## src/rtl/tone_sequencer_if.sv

```systemverilog
// Host-side bus of the tone sequencer: note-table programming, run control and status.
// The host drives through the master modport; the sequencer sits on the slave modport.
interface tone_sequencer_if #(
  parameter int DEPTH = 16,
  parameter int DIV_W = 16,
  parameter int DUR_W = 12
);
  localparam int AW = $clog2(DEPTH);

  logic             cfg_we;
  logic [AW-1:0]    cfg_addr;
  logic [DIV_W-1:0] cfg_div;
  logic [DUR_W-1:0] cfg_dur;
  logic [AW:0]      seq_len;
  logic             loop_en;
  logic             start;
  logic             stop;
  logic             busy;
  logic             done;
  logic [AW-1:0]    note_idx;

  modport master (
    output cfg_we, cfg_addr, cfg_div, cfg_dur, seq_len, loop_en, start, stop,
    input  busy, done, note_idx
  );

  modport slave (
    input  cfg_we, cfg_addr, cfg_div, cfg_dur, seq_len, loop_en, start, stop,
    output busy, done, note_idx
  );
endinterface

```

## src/rtl/tone_sequencer.sv

```systemverilog
// Plays a host-programmed note table on a 256-step sine LUT generator by strobing its
// step enable at a per-note rate and holding it in reset between notes (phase 0 per note).
module tone_sequencer #(
  parameter int DEPTH      = 16,
  parameter int DIV_W      = 16,
  parameter int DUR_W      = 12,
  parameter int GAP_CYCLES = 1024,
  parameter int REST_DIV   = 255
) (
  input  logic             clk,
  input  logic             reset,
  tone_sequencer_if.slave  host,
  output logic             sin_clk_o,
  output logic             sine_rst_o,
  output logic             rest_o
);
  localparam int AW = $clog2(DEPTH);
  localparam int GAP_W = $clog2(GAP_CYCLES + 2);
  localparam bit HAS_GAP = (GAP_CYCLES > 0);
  localparam logic [GAP_W-1:0] GAP_LAST = GAP_W'((GAP_CYCLES > 0) ? GAP_CYCLES - 1 : 0);
  localparam logic [DIV_W-1:0] REST_DIV_C = DIV_W'(REST_DIV);
  localparam logic [AW:0] DEPTH_C = (AW + 1)'(DEPTH);

  typedef enum logic [2:0] {
    S_IDLE = 3'd0,
    S_LOAD = 3'd1,
    S_PLAY = 3'd2,
    S_GAP  = 3'd3,
    S_NEXT = 3'd4
  } state_e;

  state_e           state_q, state_d;
  logic [DIV_W-1:0] tbl_div_q [DEPTH];
  logic [DUR_W-1:0] tbl_dur_q [DEPTH];
  logic [AW-1:0]    idx_q, idx_d;
  logic [DIV_W-1:0] div_q, div_d;
  logic [DIV_W-1:0] div_cnt_q, div_cnt_d;
  logic [DUR_W-1:0] dur_cnt_q, dur_cnt_d;
  logic [7:0]       step_q, step_d;
  logic [GAP_W-1:0] gap_q, gap_d;
  logic             rest_q, rest_d;
  logic             done_q, done_d;

  logic [AW:0]      len_s;
  logic [DIV_W-1:0] eff_div_s;
  logic             strobe_s;
  logic             more_s;

  // Note table: host writes land in any state and are never cleared by reset.
  always_ff @(posedge clk) begin
    if (host.cfg_we) begin
      tbl_div_q[host.cfg_addr] <= host.cfg_div;
      tbl_dur_q[host.cfg_addr] <= host.cfg_dur;
    end
  end

  assign len_s     = (host.seq_len > DEPTH_C) ? DEPTH_C : host.seq_len;
  assign eff_div_s = rest_q ? REST_DIV_C : div_q;
  assign strobe_s  = (state_q == S_PLAY) && (div_cnt_q == eff_div_s);
  assign more_s    = (({1'b0, idx_q} + (AW + 1)'(1)) < len_s);

  // Next-state logic; a note ends on the strobe that wraps step 255->0 in its last period.
  always_comb begin
    state_d   = state_q;
    idx_d     = idx_q;
    div_d     = div_q;
    div_cnt_d = div_cnt_q;
    dur_cnt_d = dur_cnt_q;
    step_d    = step_q;
    gap_d     = gap_q;
    rest_d    = rest_q;
    done_d    = 1'b0;
    if (host.stop && (state_q != S_IDLE)) begin
      state_d = S_IDLE;
    end else begin
      case (state_q)
        S_IDLE: begin
          if (host.start && !host.stop) begin
            if (len_s == '0) begin
              done_d = 1'b1;
            end else begin
              state_d = S_LOAD;
              idx_d   = '0;
            end
          end else begin
            state_d = S_IDLE;
          end
        end
        S_LOAD: begin
          div_d     = tbl_div_q[idx_q];
          dur_cnt_d = (tbl_dur_q[idx_q] == '0) ? DUR_W'(1) : tbl_dur_q[idx_q];
          rest_d    = (tbl_div_q[idx_q] == '0);
          div_cnt_d = '0;
          step_d    = '0;
          gap_d     = '0;
          state_d   = S_PLAY;
        end
        S_PLAY: begin
          if (strobe_s) begin
            div_cnt_d = '0;
            step_d    = step_q + 8'd1;
            if (step_q == 8'hFF) begin
              if (dur_cnt_q == DUR_W'(1)) begin
                state_d = HAS_GAP ? S_GAP : S_NEXT;
              end else begin
                dur_cnt_d = dur_cnt_q - DUR_W'(1);
              end
            end else begin
              dur_cnt_d = dur_cnt_q;
            end
          end else begin
            div_cnt_d = div_cnt_q + DIV_W'(1);
          end
        end
        S_GAP: begin
          if (gap_q == GAP_LAST) begin
            state_d = S_NEXT;
          end else begin
            gap_d = gap_q + GAP_W'(1);
          end
        end
        S_NEXT: begin
          if (more_s) begin
            idx_d   = idx_q + AW'(1);
            state_d = S_LOAD;
          end else if (host.loop_en) begin
            idx_d   = '0;
            state_d = S_LOAD;
          end else begin
            state_d = S_IDLE;
            done_d  = 1'b1;
          end
        end
        default: begin
          state_d = S_IDLE;
        end
      endcase
    end
  end

  // State and working registers with synchronous reset.
  always_ff @(posedge clk) begin
    if (reset) begin
      state_q   <= S_IDLE;
      idx_q     <= '0;
      div_q     <= '0;
      div_cnt_q <= '0;
      dur_cnt_q <= '0;
      step_q    <= '0;
      gap_q     <= '0;
      rest_q    <= 1'b0;
      done_q    <= 1'b0;
    end else begin
      state_q   <= state_d;
      idx_q     <= idx_d;
      div_q     <= div_d;
      div_cnt_q <= div_cnt_d;
      dur_cnt_q <= dur_cnt_d;
      step_q    <= step_d;
      gap_q     <= gap_d;
      rest_q    <= rest_d;
      done_q    <= done_d;
    end
  end

  // stop gates the step strobe in the same cycle so no step leaks out after an abort.
  assign sin_clk_o     = strobe_s && !rest_q && !host.stop;
  assign sine_rst_o    = !((state_q == S_PLAY) && !rest_q);
  assign rest_o        = (state_q == S_PLAY) && rest_q;
  assign host.busy     = (state_q != S_IDLE);
  assign host.done     = done_q;
  assign host.note_idx = idx_q;
endmodule

```

## src/flat_wrapper.sv

```systemverilog
// flat-port wrapper written by rule: the top's interface ports become plain ports
module tone_sequencer_flat 
#(
  parameter int DEPTH      = 16,
  parameter int DIV_W      = 16,
  parameter int DUR_W      = 12,
  parameter int GAP_CYCLES = 1024,
  parameter int REST_DIV   = 255
)
  (clk, reset, sin_clk_o, sine_rst_o, rest_o, host_cfg_we, host_cfg_addr, host_cfg_div, host_cfg_dur, host_seq_len, host_loop_en, host_start, host_stop, host_busy, host_done, host_note_idx);
  tone_sequencer_if #(.DEPTH(DEPTH), .DIV_W(DIV_W), .DUR_W(DUR_W)) host_i ();
  input  logic clk;
  input  logic reset;
  output logic sin_clk_o;
  output logic sine_rst_o;
  output logic rest_o;
  input wire logic [$bits(host_i.cfg_we)-1:0] host_cfg_we;
  input wire logic [$bits(host_i.cfg_addr)-1:0] host_cfg_addr;
  input wire logic [$bits(host_i.cfg_div)-1:0] host_cfg_div;
  input wire logic [$bits(host_i.cfg_dur)-1:0] host_cfg_dur;
  input wire logic [$bits(host_i.seq_len)-1:0] host_seq_len;
  input wire logic [$bits(host_i.loop_en)-1:0] host_loop_en;
  input wire logic [$bits(host_i.start)-1:0] host_start;
  input wire logic [$bits(host_i.stop)-1:0] host_stop;
  output wire logic [$bits(host_i.busy)-1:0] host_busy;
  output wire logic [$bits(host_i.done)-1:0] host_done;
  output wire logic [$bits(host_i.note_idx)-1:0] host_note_idx;
  assign host_i.cfg_we = host_cfg_we;
  assign host_i.cfg_addr = host_cfg_addr;
  assign host_i.cfg_div = host_cfg_div;
  assign host_i.cfg_dur = host_cfg_dur;
  assign host_i.seq_len = host_seq_len;
  assign host_i.loop_en = host_loop_en;
  assign host_i.start = host_start;
  assign host_i.stop = host_stop;
  assign host_busy = host_i.busy;
  assign host_done = host_i.done;
  assign host_note_idx = host_i.note_idx;
  tone_sequencer #(.DEPTH(DEPTH), .DIV_W(DIV_W), .DUR_W(DUR_W), .GAP_CYCLES(GAP_CYCLES), .REST_DIV(REST_DIV)) u_core (.clk(clk), .reset(reset), .host(host_i), .sin_clk_o(sin_clk_o), .sine_rst_o(sine_rst_o), .rest_o(rest_o));
endmodule
```

## config.mk

```make
export PLATFORM = ihp-sg13g2
export DESIGN_NAME = tone_sequencer_flat
export DESIGN_NICKNAME = d
export VERILOG_FILES = /design/src/rtl/tone_sequencer_if.sv /design/src/rtl/tone_sequencer.sv /design/src/flat_wrapper.sv
export SDC_FILE = /design/constraint.sdc
export NUM_CORES = 1
export LEC_CHECK = 0
export ABC_AREA = 1
export BUFFER_PORTS_ARGS = -buffer_cell sg13g2_buf_2
export CAP_MARGIN = 0
export CORE_ASPECT_RATIO = 0.8
export CORE_MARGIN = 25
export CORE_UTILIZATION = 48
export CTS_CLUSTER_SIZE = 6
export DETAILED_ROUTE_END_ITERATION = 10
export PLACE_DENSITY = 0.71
export SLEW_MARGIN = 20
export SYNTH_ARGS = -nofsm -noshare
export SYNTH_HDL_FRONTEND = slang
export SYNTH_SLANG_ARGS = --single-unit
```

## constraint.sdc

```tcl
create_clock -name clk -period 1.5 [get_ports clk]
set_input_delay 0.15 -clock clk [delete_from_list [all_inputs] [get_ports clk]]
set_output_delay 0.15 -clock clk [all_outputs]
set_load 0.01 [all_outputs]
```

# == After elaboration in Yosys (flattened, before gate mapping) ==
# Memories as Yosys holds them, arrays and structs flattened. A register that Yosys moved wholly into a read port is not among the register bits.
# Index checks and enable logic that the tools add are counted.
# totals
regBits,72
ramBits,448
elab_cells,102
n_memories,2
# mem_list
memory,depth,word_bits,rd,rd_ports_with_merged_regs,write_ports,line_no,source
u_core.tbl_div_q,16,16,1,1,1,tone_sequencer.sv:33,logic [DIV_W-1:0] tbl_div_q [DEPTH];
u_core.tbl_dur_q,16,12,1,1,1,tone_sequencer.sv:34,logic [DUR_W-1:0] tbl_dur_q [DEPTH];
# op_classes
n_addsub,6
n_lt_le_gt_ge,2
eq_ne,18
muxes,38
n_bitwise,1
n_reduce_logical,26
# op_table
cell,count
$mux W12,4
$mux W16,2
$mux W4,8
$pmux W16 S2,1
$pmux W12 S2,1
$pmux W11 S2,1
$mux W3,7
$add A16 B1 Y16 const B,1
$eq A16 B16 Y1,1
$logic_not A16 Y1,1
$pmux W8 S2,1
$pmux W3 S5,1
$reduce_and A5 Y1,3
$eq A12 B1 Y1 const B,1
$logic_not A12 Y1,1
$sub A12 B1 Y12 const B,1
$add A11 B1 Y11 const B,1
$eq A11 B10 Y1 const B,1
$mux W11,1
$ne A2 B1 Y1 const B,5
$add A8 B1 Y8 const B,1
$eq A8 B8 Y1 const B,1
$mux W8,1
$pmux W4 S2,1
other kinds (23),44

# == Logic depth before layout (Yosys ltp) ==
# Gate-level depths: netlist (run 1).
# depth
ltp_word,8
depth_mapped,16
ltp_nobuf,14

# == Worst setup path before layout (run 1) ==
# Ideal clock, no wire load.
# synth_timing
path_type,reg-to-reg
startpoint,register with a tool-made name
endpoint,register u_core.rest_q
setup_time_ps,118
arrival_ps,1252
t_required_ps,1382
setup_slack_ps,130
stages_incl_launch_ff,14
period_less_slack_ps,1370
cell_sequence,dfrbpq_1 buf_4 buf_8 buf_4 buf_4 buf_4 a21oi_1 o21ai_1 nand3_1 nand3_1 nand3_1 nor4_1 nand3_1 nand2_1
# synth_rtl
element,line_no,source
"end signal, assigned",tone_sequencer.sv:161,rest_q <= rest_d;
"end, declared",tone_sequencer.sv:41,"logic rest_q, rest_d;"

# == Final worst setup path (run 1) ==
# layout_timing
startpoint,register u_core.rest_q
endpoint,output sin_clk_o
# layout_via
elab_chain_cells,5
word_cells_on_any_way,6
classes_between,1 x eq/ne; 1 x mux; 4 x reduce/logical
# layout_rtl
element,line_no,source
$mux W16,tone_sequencer.sv:58,assign eff_div_s = rest_q ? REST_DIV_C : div_q;
$eq A16 B16 Y1,tone_sequencer.sv:59,assign strobe_s = (state_q == S_PLAY) && (div_cnt_q == eff_div_s);
$logic_and A1 B1 Y1,tone_sequencer.sv:59,
$logic_and A1 B1 Y1 * (2 in series),tone_sequencer.sv:167,assign sin_clk_o = strobe_s && !rest_q && !host.stop;
"end, declared",flat_wrapper.sv:14,output logic sin_clk_o;
# Every way passes the cells marked *; elsewhere a longest branch is shown, timed or not.

==> results_dict.tcl, run 1 <==
set metrics [dict create \
    outcome "finished, violations left" \
    violations "fanout limit, setup timing" \
    core_area_mm2 0.09815 \
    crit_chain "buf_8 -> nor2_2 -> nor2_2 -> buf_1 -> a21oi_2 -> nand2_2 -> nor4_2 -> nand4_1 -> nor4_2 -> buf_2" \
    initial_utilization 0.4834 \
    syn_area_per_cell_um2 15.02 \
    num_antenna_cells 0 \
    cp_max_fo 5 \
    root_buffer "buf_16" \
    rr_endpoint "u_core.dur_cnt_q[0]" \
    yosysWarnings 1 \
    finalWeightedCongestion 0.4791 \
    placedCellCount 3955 \
    detailedPlace.worstSlack_ps -325.4 \
    wl_per_cell_um 24.31 \
    p_leak_nw 2711 \
    cpMaxStageDelayCell "dfrbpq_2" \
    num_io_pins 52 \
    vdd_drop_max_mv 19.05 \
    holdCritStartpoint "host_cfg_dur[4]" \
    pwr-share-clk 0.323 \
    r2r_start "u_core.state_q[1]" \
    setup_viol 42 \
    path_buf_inv 3 \
    htreeDepth 4 \
    period_share 1.131 \
    layout.cells.non_filler 4159 \
    arrival_ps 1550 \
    maxCapViolations 0 \
    routed_wirelength_mm 101.1 \
    synth-seq-cells 524 \
    hold_viol_final 0 \
    drive_above_1_share 0.1344 \
    slew_headroom 0.8517 \
    wl_metal3_mm 46.49 \
    grt_max_degree 17 \
    crit_type "reg2out" \
    cellPowerDensity_mw_per_mm2 781.9 \
    syn_area_mm2 0.04744 \
    ys_seq_area_frac 0.5411 \
    rsz0062_at_grt "true" \
    synth_top_area_cell "dfrbpq_1" \
    cts_buffers 105 \
    dp_hpwl_mm 74.40 \
    reg2reg_setup_slack_ps -170 \
    drv_fanout 1 \
    route.metal4.wl_mm 3.941 \
    grt_overflow 0 \
    cts_tree "built" \
    vias 23370 \
    detail_route.vias_per_cell 5.619 \
    synthTopCellsByArea "dfrbpq_1, o21ai_1, nand2_1" \
    gr-usage-all-layers 0.09713 \
    drtAntennaViolNets 0 \
    tns_ps -3298 \
    max_freq_mhz 589.6 \
    die-height_um 331.2 \
    num_tap_cells 0 \
    fin_skew_ps 8.040 \
    hold_path_depth 3 \
    num-fill-cells 4926 \
    rows 74 \
    clockBufferDepth 3 \
    whs_endpoint "u_core.tbl_dur_q[13][4]" \
    first_global_vias 23220 \
    clock_latency_ps 330 \
    wl_metal2_mm 50.53 \
    switching_share 0.2242 \
    cp-end-kind "primary output" \
    drc 0 \
    period_minus_slack_ps 1696 \
    io_buffers 51 \
    switchingPower_mw 10.86 \
    finalNetCount 4195 \
    firstDrtPassIters 6 \
    tightest_slew_ps 371.9 \
    synth_top_area_frac 0.5411 \
    synth_top_flop_cell "dfrbpq_1" \
    power_frac_seq 0.486 \
    path_clk_slew_ps 20 \
    setup_slack_ps -196.0 \
    syn_to_final_growth_pct 30.51 \
    hp-class "in2reg" \
    clock-sinks 524 \
    slew_viol_final 0 \
    max_stage_delay_ps 210 \
    intPower_mw 37.56 \
    r2r_cells 15 \
    combPwrFrac 0.190 \
    path_delay_family "simple AND/OR/NAND/NOR gates" \
    synthDistinctLibCells 34 \
    grt_pass1_wl_mm 155.1 \
    dieArea_mm2 0.1330 \
    chipWidth_um 401.5 \
    start_kind "register" \
    syn_inst 3158 \
    required_ps 1350 \
    drtIter0Drc 1258 \
    antenna_found_initial 0 \
]
-- state kept, by name, indices dropped and copies added (netlist names), 3 cells and up, named ones only --
register              count
u_core.state_q            3
u_core.div_q             16
u_core.dur_cnt_q         12
u_core.tbl_dur_q        192
u_core.div_cnt_q         16
u_core.host.note_idx      4
u_core.gap_q             11
u_core.tbl_div_q        256
u_core.step_q             8
-- cells in the final DEF (no fill, tap or decap), drive strengths merged --
| cell | n |
|---|---|
| nor2b | 28 |
| nand2b | 65 |
| buf | 718 |
| nand3b | 15 |
| a21oi | 268 |
| and3 | 3 |
| nor2 | 172 |
| dlygate4sd3 | 24 |
| inv | 272 |
| nor4 | 9 |
| nand4 | 12 |
| nor3 | 35 |
| a21o | 2 |
| nand2 | 645 |
| a22oi | 11 |
| or2 | 2 |
| xor2 | 5 |
| nand3 | 207 |
| xnor2 | 10 |
| a221oi | 1 |
| dfrbpq | 524 |
| and2 | 5 |
| o21ai | 602 |
| tiehi | 524 |
-- area by class of cell --
type	count	area [µm²]	share of cell area
sequential	524	25680	0.4148
multi-input combinational	2097	18450	0.2979
timing repair buffer	629	7308	0.1180
clock buffer	113	5126	0.08278
tie	524	3803	0.06142
inverter	271	1537	0.02482
clock inverter	1	10.89	0.0001758
-- power by group through the flow --
stage          clock [mW]  sequential [mW]  combinational (mW)
6_report             15.7             23.6                9.21
3_3_place_gp            0             23.6                7.70
4_1_cts              15.7             23.5                8.42
2_1_floorplan           0             23.3                5.21
5_1_grt              16.3             23.7                10.2
3_5_place_dp            0             23.6                7.88
-- metrics by stage --
stage | power [mW] | hold WS, ps | utilization | instance area (µm²)
6_report | 48.41 | 65.31 | 0.6308 | 61920
5_1_grt | 50.21 | 38.82 | 0.6308 | 61920
4_1_cts | 47.68 | 25.05 | 0.6192 | 60770
3_5_place_dp | 31.53 | 275.4 | 0.5547 | 54440
3_3_place_gp | 31.29 | 273.7 | 0.5547 | 54440
2_1_floorplan | 28.48 | 249.4 | - | 51240
-- worst reg2reg max path: stages (launching register included) --
cell and delay, ps:
dfrbpq_2 190, inv_4 30, nor3_2 150, buf_1 110
buf_2 80, and2_1 90, nand4_1 90, nor2_1 80
nand3_1 140, nand2_2 70, nand3_1 110, buf_8 120
buf_1 80, nor2_2 70, nand2_2 60, a21oi_2 60
-- worst max-delay path by stage --
stage | from | endpoint | slack (ps) | cells past startpoint
detailed placement | register | u_core.rest_q | -330 | 11
finish | u_core.rest_q | sin_clk_o | -200 | 10
global route | u_core.rest_q | sin_clk_o | -400 | 10
floorplan | register | u_core.rest_q | 130 | 13
CTS | u_core.rest_q | sin_clk_o | -250 | 10
global placement | register | u_core.rest_q | -330 | 11
-- cells in the mapped netlist (2+ instances only) --
| master | n |
|---|---|
| nand2_1 | 633 |
| o21ai_1 | 602 |
| dfrbpq_1 | 524 |
| a21oi_1 | 266 |
| inv_1 | 262 |
| nand3_1 | 207 |
| buf_1 | 169 |
| nor2_1 | 168 |
| nand2b_1 | 65 |
| buf_2 | 60 |
| nor3_1 | 30 |
| buf_4 | 26 |
| nor2b_1 | 25 |
| nand3b_1 | 15 |
| nand2_2 | 12 |
| nand4_1 | 12 |
| a22oi_1 | 11 |
| buf_8 | 10 |
| xnor2_1 | 10 |
| nor4_1 | 9 |
| inv_2 | 7 |
| and2_1 | 5 |
| nor3_2 | 5 |
| xor2_1 | 5 |
| nor2_2 | 4 |
| and3_1 | 3 |
| nor2b_2 | 3 |
| a21o_1 | 2 |
| a21oi_2 | 2 |
| or2_1 | 2 |
-- metal layers --
| metal | track usage | vias to the layer above | share of wire |
|---|---|---|---|
| Metal5 | 0.0003327 | - | 0.0014 |
| Metal4 | 0.0008611 | 8 | 0.039 |
| Metal3 | 0.1663 | 600 | 0.46 |
| Metal2 | 0.2268 | 10510 | 0.50 |
| Metal1 | - | 12250 | - |
-- cells by family (layout without fill, tap and decap cells) --
family	count (synthesis)	count (layout)	share of synthesized area
flip-flops	524	524	0.5411
AND/OR/NAND/NOR	1198	1198	0.2022
buffers and inverters	536	1014	0.08200
other	1	524	0.0001530
XOR/XNOR	15	15	0.004589
AO/OA/AOI/OAI	884	884	0.1699
-- what timing repair did --
item	CTS	global route
resized for setup	103	152
hold buffers	24	0
setup buffers	91	41
pin swaps	32	89
setup endpoints to repair	41	74
hold endpoints to repair	37	0
Note: power is estimated with default switching activity, not from simulation.
==> inputs of run 2 (changes only) <==
--- a/config.mk
+++ b/config.mk
@@ -5,9 +5,8 @@
 export SDC_FILE = /design/constraint.sdc
 export NUM_CORES = 1
 export LEC_CHECK = 0
-export ABC_AREA = 1
 export BUFFER_PORTS_ARGS = -buffer_cell sg13g2_buf_2
-export CAP_MARGIN = 0
+export CAP_MARGIN = 20
 export CORE_ASPECT_RATIO = 0.8
 export CORE_MARGIN = 25
 export CORE_UTILIZATION = 48
==> run 2 against run 1 <==
- power shrank 12%
- first-iteration DRC count down 36%
- synthesized area is 2.7% lower
- highest routed layer unchanged
- clock skew rose by 0.92 ps
- core utilization fell by 1.1 points
- the flow still finishes with violations (fanout limit, setup timing)
- die area fell by 2.4%
==> results_dict.tcl, run 2 <==
set metrics [dict create \
    period_share 1.132 \
    rsz0062_at_grt "true" \
    num-fill-cells 4336 \
    rows 72 \
    wl_per_cell_um 32.69 \
    setup_viol 38 \
    violations "fanout limit, setup timing" \
    drtAntennaViolNets 0 \
    vias 17030 \
    synthDistinctLibCells 39 \
    drc 0 \
    die-height_um 327.3 \
    cp_max_fo 6 \
    hp-class "in2reg" \
    synth.most_common_cell "dfrbpq_1" \
    num_tap_cells 0 \
    whs_ps 50.19 \
    chipWidth_um 396.6 \
    synth-simple-area-share 0.07566 \
    first_global_vias 18130 \
    setup_slack_ps -198.5 \
    synth_mux_area_frac 0.2794 \
    crit_type "reg2reg" \
    period_minus_slack_ps 1699 \
    drive_above_1_share 0.1423 \
    finalNetCount 2812 \
    layout_commonest_cell "tiehi" \
    multi_input_area_mm2 0.01845 \
    switchingPower_mw 7.027 \
    grt_use_metal4 0.001513 \
    synthTopCellsByArea "dfrbpq_1, mux2_1, mux4_1" \
    cp-end-kind "register" \
    syn_area_mm2 0.04614 \
    max_freq_mhz 588.8 \
    synth_top_area_cell "dfrbpq_1" \
    slew_viol_final 0 \
    initial_utilization 0.4899 \
    hold_viol_final 0 \
    dp_hpwl_mm 66.34 \
    io_buffers 51 \
    slew_headroom 0.8603 \
    p_leak_nw 2724 \
    tightest_slew_ps 350.3 \
    synth-compound-area-share 0.03489 \
    htreeDepth 4 \
    arrival_ps 1900 \
    largest_reg_flops 256 \
    num_io_pins 52 \
    finalWeightedCongestion 0.4630 \
    ys_seq_area_frac 0.5564 \
    power_frac_seq 0.552 \
    clock_latency_ps 330 \
    root_buffer "buf_16" \
    syn_to_final_growth_pct 26.59 \
    grt.busiest_layer "Metal2" \
    synth-seq-cells 524 \
    cts_buffers 105 \
    fin_skew_ps 8.964 \
    firstDrtPassIters 5 \
    clockBufferDepth 3 \
    synth_top_area_frac 0.5564 \
    largestRegisters "u_core.tbl_div_q (256), u_core.tbl_dur_q (192)" \
    start_kind "register" \
    path_clk_slew_ps 20 \
    required_ps 1700 \
    gr-usage-all-layers 0.08943 \
    outcome "finished, violations left" \
    clock-sinks 524 \
    detail_route.vias_per_cell 6.134 \
    synthXorXnorAreaFrac 0.005034 \
    synth_comb_area_leader "multiplexers" \
    cts_tree "built" \
    vdd_drop_max_mv 21.17 \
    intPower_mw 35.56 \
    postLayoutCoreUtil 0.6201 \
    routed_wirelength_mm 90.79 \
    maxCapViolations 0 \
    grt_use_metal2 0.2116 \
    yosysWarnings 1 \
    synth_top_flop_cell "dfrbpq_1" \
    core_area_mm2 0.09419 \
    drtIter0Drc 809 \
    yosys-top-cells-count "dfrbpq_1, mux2_1, buf_1, mux4_1, nand2_1" \
    use_metal3 0.1505 \
    pwr-share-clk 0.368 \
    combPwrFrac 0.080 \
    final_cell_mix "tiehi, dfrbpq_1, mux2_1, buf_1, buf_16" \
    drv_fanout 1 \
    antenna_found_initial 1 \
    grt_overflow 0 \
    syn_area_per_cell_um2 24.21 \
    grt_max_degree 17 \
    syn_inst 1906 \
    dieArea_mm2 0.1298 \
    cellPowerDensity_mw_per_mm2 729.1 \
    grt_pass1_wl_mm 137.3 \
    regMostFlops "u_core.tbl_div_q" \
    switching_share 0.1650 \
    register_area_mm2 0.02569 \
]
==> run 2: cell types whose count changed after synthesis, moves of 31 or more <==
cell and delta:
nor2_1 -113, nand3_1 -178, nand2b_1 -41, mux2_1 +450
o21ai_1 -553, buf_1 -32, nand2_1 -533, mux4_1 +124
a22oi_1 +31, inv_1 -248, a21oi_1 -216
==> run 2: final timing paths <==
path | slack (ps) | start | cells after the start | end
worst max-delay path | -200 | u_core.rest_q | 10 | u_core.div_cnt_q[4]
worst min register to register | 270 | u_core.gap_q[10] | 2 | u_core.gap_q[10]
worst min-delay path | 50 | host_cfg_div[8] | 2 | u_core.tbl_div_q[10][8]
worst max register to register | -200 | u_core.rest_q | 10 | u_core.div_cnt_q[4]
==> run 2: worst max-delay path: stages (launching register included) <==
cell and delay, ps:
dfrbpq_2 220, buf_8 100, buf_1 80, nand3_1 140, a221oi_1 270, nand2_2 150, buf_8 120, or3_1 200
buf_8 110, a22oi_1 100, a21oi_2 90
==> run 2: repair_timing <==
item                       4_1_cts  5_1_grt
pin swaps                       31       44
hold buffers                    16        1
hold endpoints to repair        27        1
resized for setup               82       37
setup buffers                   24       26
setup endpoints to repair       47       71
==> run 2: final cells by class <==
class                           instances  area share
Sequential cell                       524      0.4398
Multi-Input combinational cell       1133      0.3160
Timing Repair Buffer                  466     0.08965
Clock buffer                          113     0.08776
Tie cell                              524     0.06511
Inverter                               15    0.001429
Clock inverter                          1   0.0001864
Antenna cell                            1  0.00009319
==> run 2: routing by layer <==
layer	vias up	wire length [µm]
Metal2	8003	47060
Metal1	8673	-
Metal5	-	22
Metal3	353	41760
Metal4	4	1957
==> run 2: cells by family (layout without fill, tap and decap cells) <==
kind of cell | after synthesis | after routing
multiplexers | 574 | 574
flip-flops | 524 | 524
buffers and inverters | 248 | 595
AND/OR/NAND/NOR | 383 | 383
AO/OA/AOI/OAI | 160 | 160
other | 1 | 525
XOR/XNOR | 16 | 16
==> run 2: power by group through the flow <==
stage          Clock [mW]  Combinational, mW  Sequential [mW]
3_5_place_dp            0               3.19             23.6
6_report             15.7               3.41             23.5
5_1_grt              16.3               3.71             23.7
3_3_place_gp            0               3.10             23.5
4_1_cts              15.7               3.34             23.5
2_1_floorplan           0               2.56             23.1
==> run 2: metrics by stage <==
step / instances / power (mW) / TNS (ps) / instance area (µm²) / worst slack [ps]
after floorplan: 2429 / 25.71 / 0 / 49980 / 1.585
after global placement: 2602 / 26.62 / -1809 / 51860 / -284.0
after detailed placement: 2602 / 26.80 / -2937 / 51860 / -334.9
after CTS: 2751 / 42.56 / -2310 / 58010 / -173.8
after global routing: 2777 / 43.70 / -8378 / 58410 / -323.9
final: 2777 / 42.59 / -4807 / 58410 / -198.5
==> inputs of run 3 (changes only) <==
--- a/config.mk
+++ b/config.mk
@@ -10,6 +10,7 @@
 export CORE_ASPECT_RATIO = 0.8
 export CORE_MARGIN = 25
 export CORE_UTILIZATION = 48
+export CTS_BUF_LIST = sg13g2_buf_8
 export CTS_CLUSTER_SIZE = 6
 export DETAILED_ROUTE_END_ITERATION = 10
 export PLACE_DENSITY = 0.71
==> run 3 against run 2 <==
- the flow still finishes with violations (fanout limit, setup timing)
- hold slack hardly changed
- fmax is 1.4% higher
- die area stayed put
- sequential share of layout area is 1.9 points higher
- global-route usage is 0.16 points lower
- non-clock buffer count is 6 higher
- power is 15% lower
- first-iteration DRC count is 9.0% higher
- sequential power hardly changed
- clock skew is 1.8 ps higher
- final area is 4.1% lower
- via count is 1.5% lower
==> results_dict.tcl, run 3 (synthesized netlist as in run 2, its figures left out) <==
set metrics [dict create \
    wl_per_cell_um 31.99 \
    setup_slack_ps -174.9 \
    cp-end-kind "primary output" \
    clock-sinks 524 \
    fin_skew_ps 10.71 \
    antenna_found_initial 1 \
    arrival_ps 1520 \
    power_frac_seq 0.648 \
    period_minus_slack_ps 1675 \
    p_leak_nw 2788 \
    violations "fanout limit, setup timing" \
    num-fill-cells 4549 \
    layout.cells.non_filler 2783 \
    num_tap_cells 0 \
    grt.busiest_layer "Metal2" \
    r2r_start "u_core.div_cnt_q[8]" \
    pwr-share-clk 0.258 \
    routed_wirelength_mm 89.02 \
    finalWeightedCongestion 0.4630 \
    clock_latency_ps 370 \
    switching_share 0.1671 \
    start_kind "register" \
    finalNetCount 2818 \
    rows 72 \
    tightest_slew_ps 330.7 \
    grt_use_metal2 0.2047 \
    largest_reg_flops 256 \
    startpoint "u_core.div_cnt_q[8]" \
    grt_pass1_wl_mm 135.3 \
    rsz0062_at_grt "true" \
    grt_use_metal4 0.001545 \
    slew_headroom 0.8681 \
    multi_input_area_mm2 0.01850 \
    grt_max_degree 17 \
    rr_endpoint "u_core.dur_cnt_q[3]" \
    drive_above_1_share 0.1463 \
    gr-usage-all-layers 0.08781 \
    layout_commonest_cell "tiehi" \
    register_area_mm2 0.02569 \
    num_io_pins 52 \
    maxCapViolations 0 \
    htreeDepth 4 \
    drc 0 \
    endpoint "sin_clk_o" \
    first_global_vias 18060 \
    regMostFlops "u_core.tbl_div_q" \
    clockBufferDepth 3 \
    placedCellCount 2602 \
    use_metal3 0.1502 \
    switchingPower_mw 6.046 \
    dpl-instance-area_mm2 0.05186 \
    crit_type "reg2out" \
    outcome "finished, violations left" \
    dieArea_mm2 0.1298 \
    period_share 1.117 \
    die-height_um 327.3 \
    postLayoutCellArea_mm2 0.05600 \
    largestRegisters "u_core.tbl_div_q (256), u_core.tbl_dur_q (192)" \
    firstDrtPassIters 4 \
    cts_tree "built" \
    hp-class "in2reg" \
    r2r_cells 10 \
    drtAntennaViolNets 0 \
    initial_utilization 0.4899 \
    path_clk_slew_ps 30 \
    vias 16790 \
    cp_max_fo 4 \
    hold_viol_final 0 \
    intPower_mw 30.13 \
    setup_viol 38 \
    detail_route.vias_per_cell 6.031 \
    grt_overflow 0 \
    required_ps 1350 \
    chipWidth_um 396.6 \
    combPwrFrac 0.094 \
    cellPowerDensity_mw_per_mm2 646.1 \
    slew_viol_final 0 \
    io_buffers 51 \
    drv_fanout 1 \
    core_area_mm2 0.09419 \
    final_cell_mix "tiehi, dfrbpq_1, mux2_1, buf_1, buf_8" \
    dp_hpwl_mm 66.34 \
    reg2reg_setup_slack_ps -170 \
    max_freq_mhz 597.1 \
    root_buffer "buf_8" \
    drtIter0Drc 882 \
    cts_buffers 105 \
    syn_to_final_growth_pct 21.38 \
    vdd_drop_max_mv 10.97 \
]
[run 3: worst min path at each step]
stage,depth (start not counted),slack [ps],start,to
finish,2,50,host_cfg_div[15],u_core.tbl_div_q[0][15]
global placement,2,260,u_core.gap_q[10],u_core.gap_q[10]
floorplan,2,250,u_core.gap_q[10],u_core.gap_q[10]
global route,2,3,host_cfg_div[15],u_core.tbl_div_q[0][15]
detailed placement,2,270,u_core.gap_q[10],u_core.gap_q[10]
CTS,2,9,host_cfg_dur[6],u_core.tbl_dur_q[4][6]
[run 3: metrics by stage]
stage	hold slack [ps]	utilization	setup WS, ps	setup TNS, ps	power, mW
floorplan	248.6	-	1.585	0	25.71
global placement	260.3	0.5506	-284.0	-1809	26.62
detailed placement	265.7	0.5506	-334.9	-2937	26.80
CTS	9.060	0.5912	-198.7	-3274	36.18
global route	3.123	0.5946	-299.9	-6916	37.29
finish	50.44	0.5946	-174.9	-3508	36.18
[run 3: critical path, cell delays in order, from the launching register on]
cell and delay, ps:
dfrbpq_2 200, nor2b_1 90, nor4_2 150, and4_2 210, and2_1 90, nand4_1 150
nor4_2 150, buf_2 120
[run 3: power groups by stage]
stage	clock network, mW	registers [mW]	logic, mW
detailed placement	0	23.6	3.19
global route	9.96	23.6	3.69
CTS	9.39	23.4	3.34
global placement	0	23.5	3.10
finish	9.34	23.5	3.39
floorplan	0	23.1	2.56
[run 3: routing by layer]
metal   wire [µm]  share of wire
Metal2      45530           0.51
Metal5          0              0
Metal3      41560           0.47
Metal4       1938          0.022
[run 3: timing repair]
item,CTS,global route
hold endpoints to repair,48,2
pin swaps,42,45
hold buffers,21,1
resized for setup,92,37
setup endpoints to repair,46,70
setup buffers,32,19
[run 3: layout make-up]
type,instances,area share
sequential,524,0.4587
multi-input combinational,1133,0.3304
timing repair buffer,472,0.09366
tie,524,0.06791
clock buffer,113,0.04759
inverter,15,0.001490
clock inverter,1,0.0001944
antenna,1,0.00009719
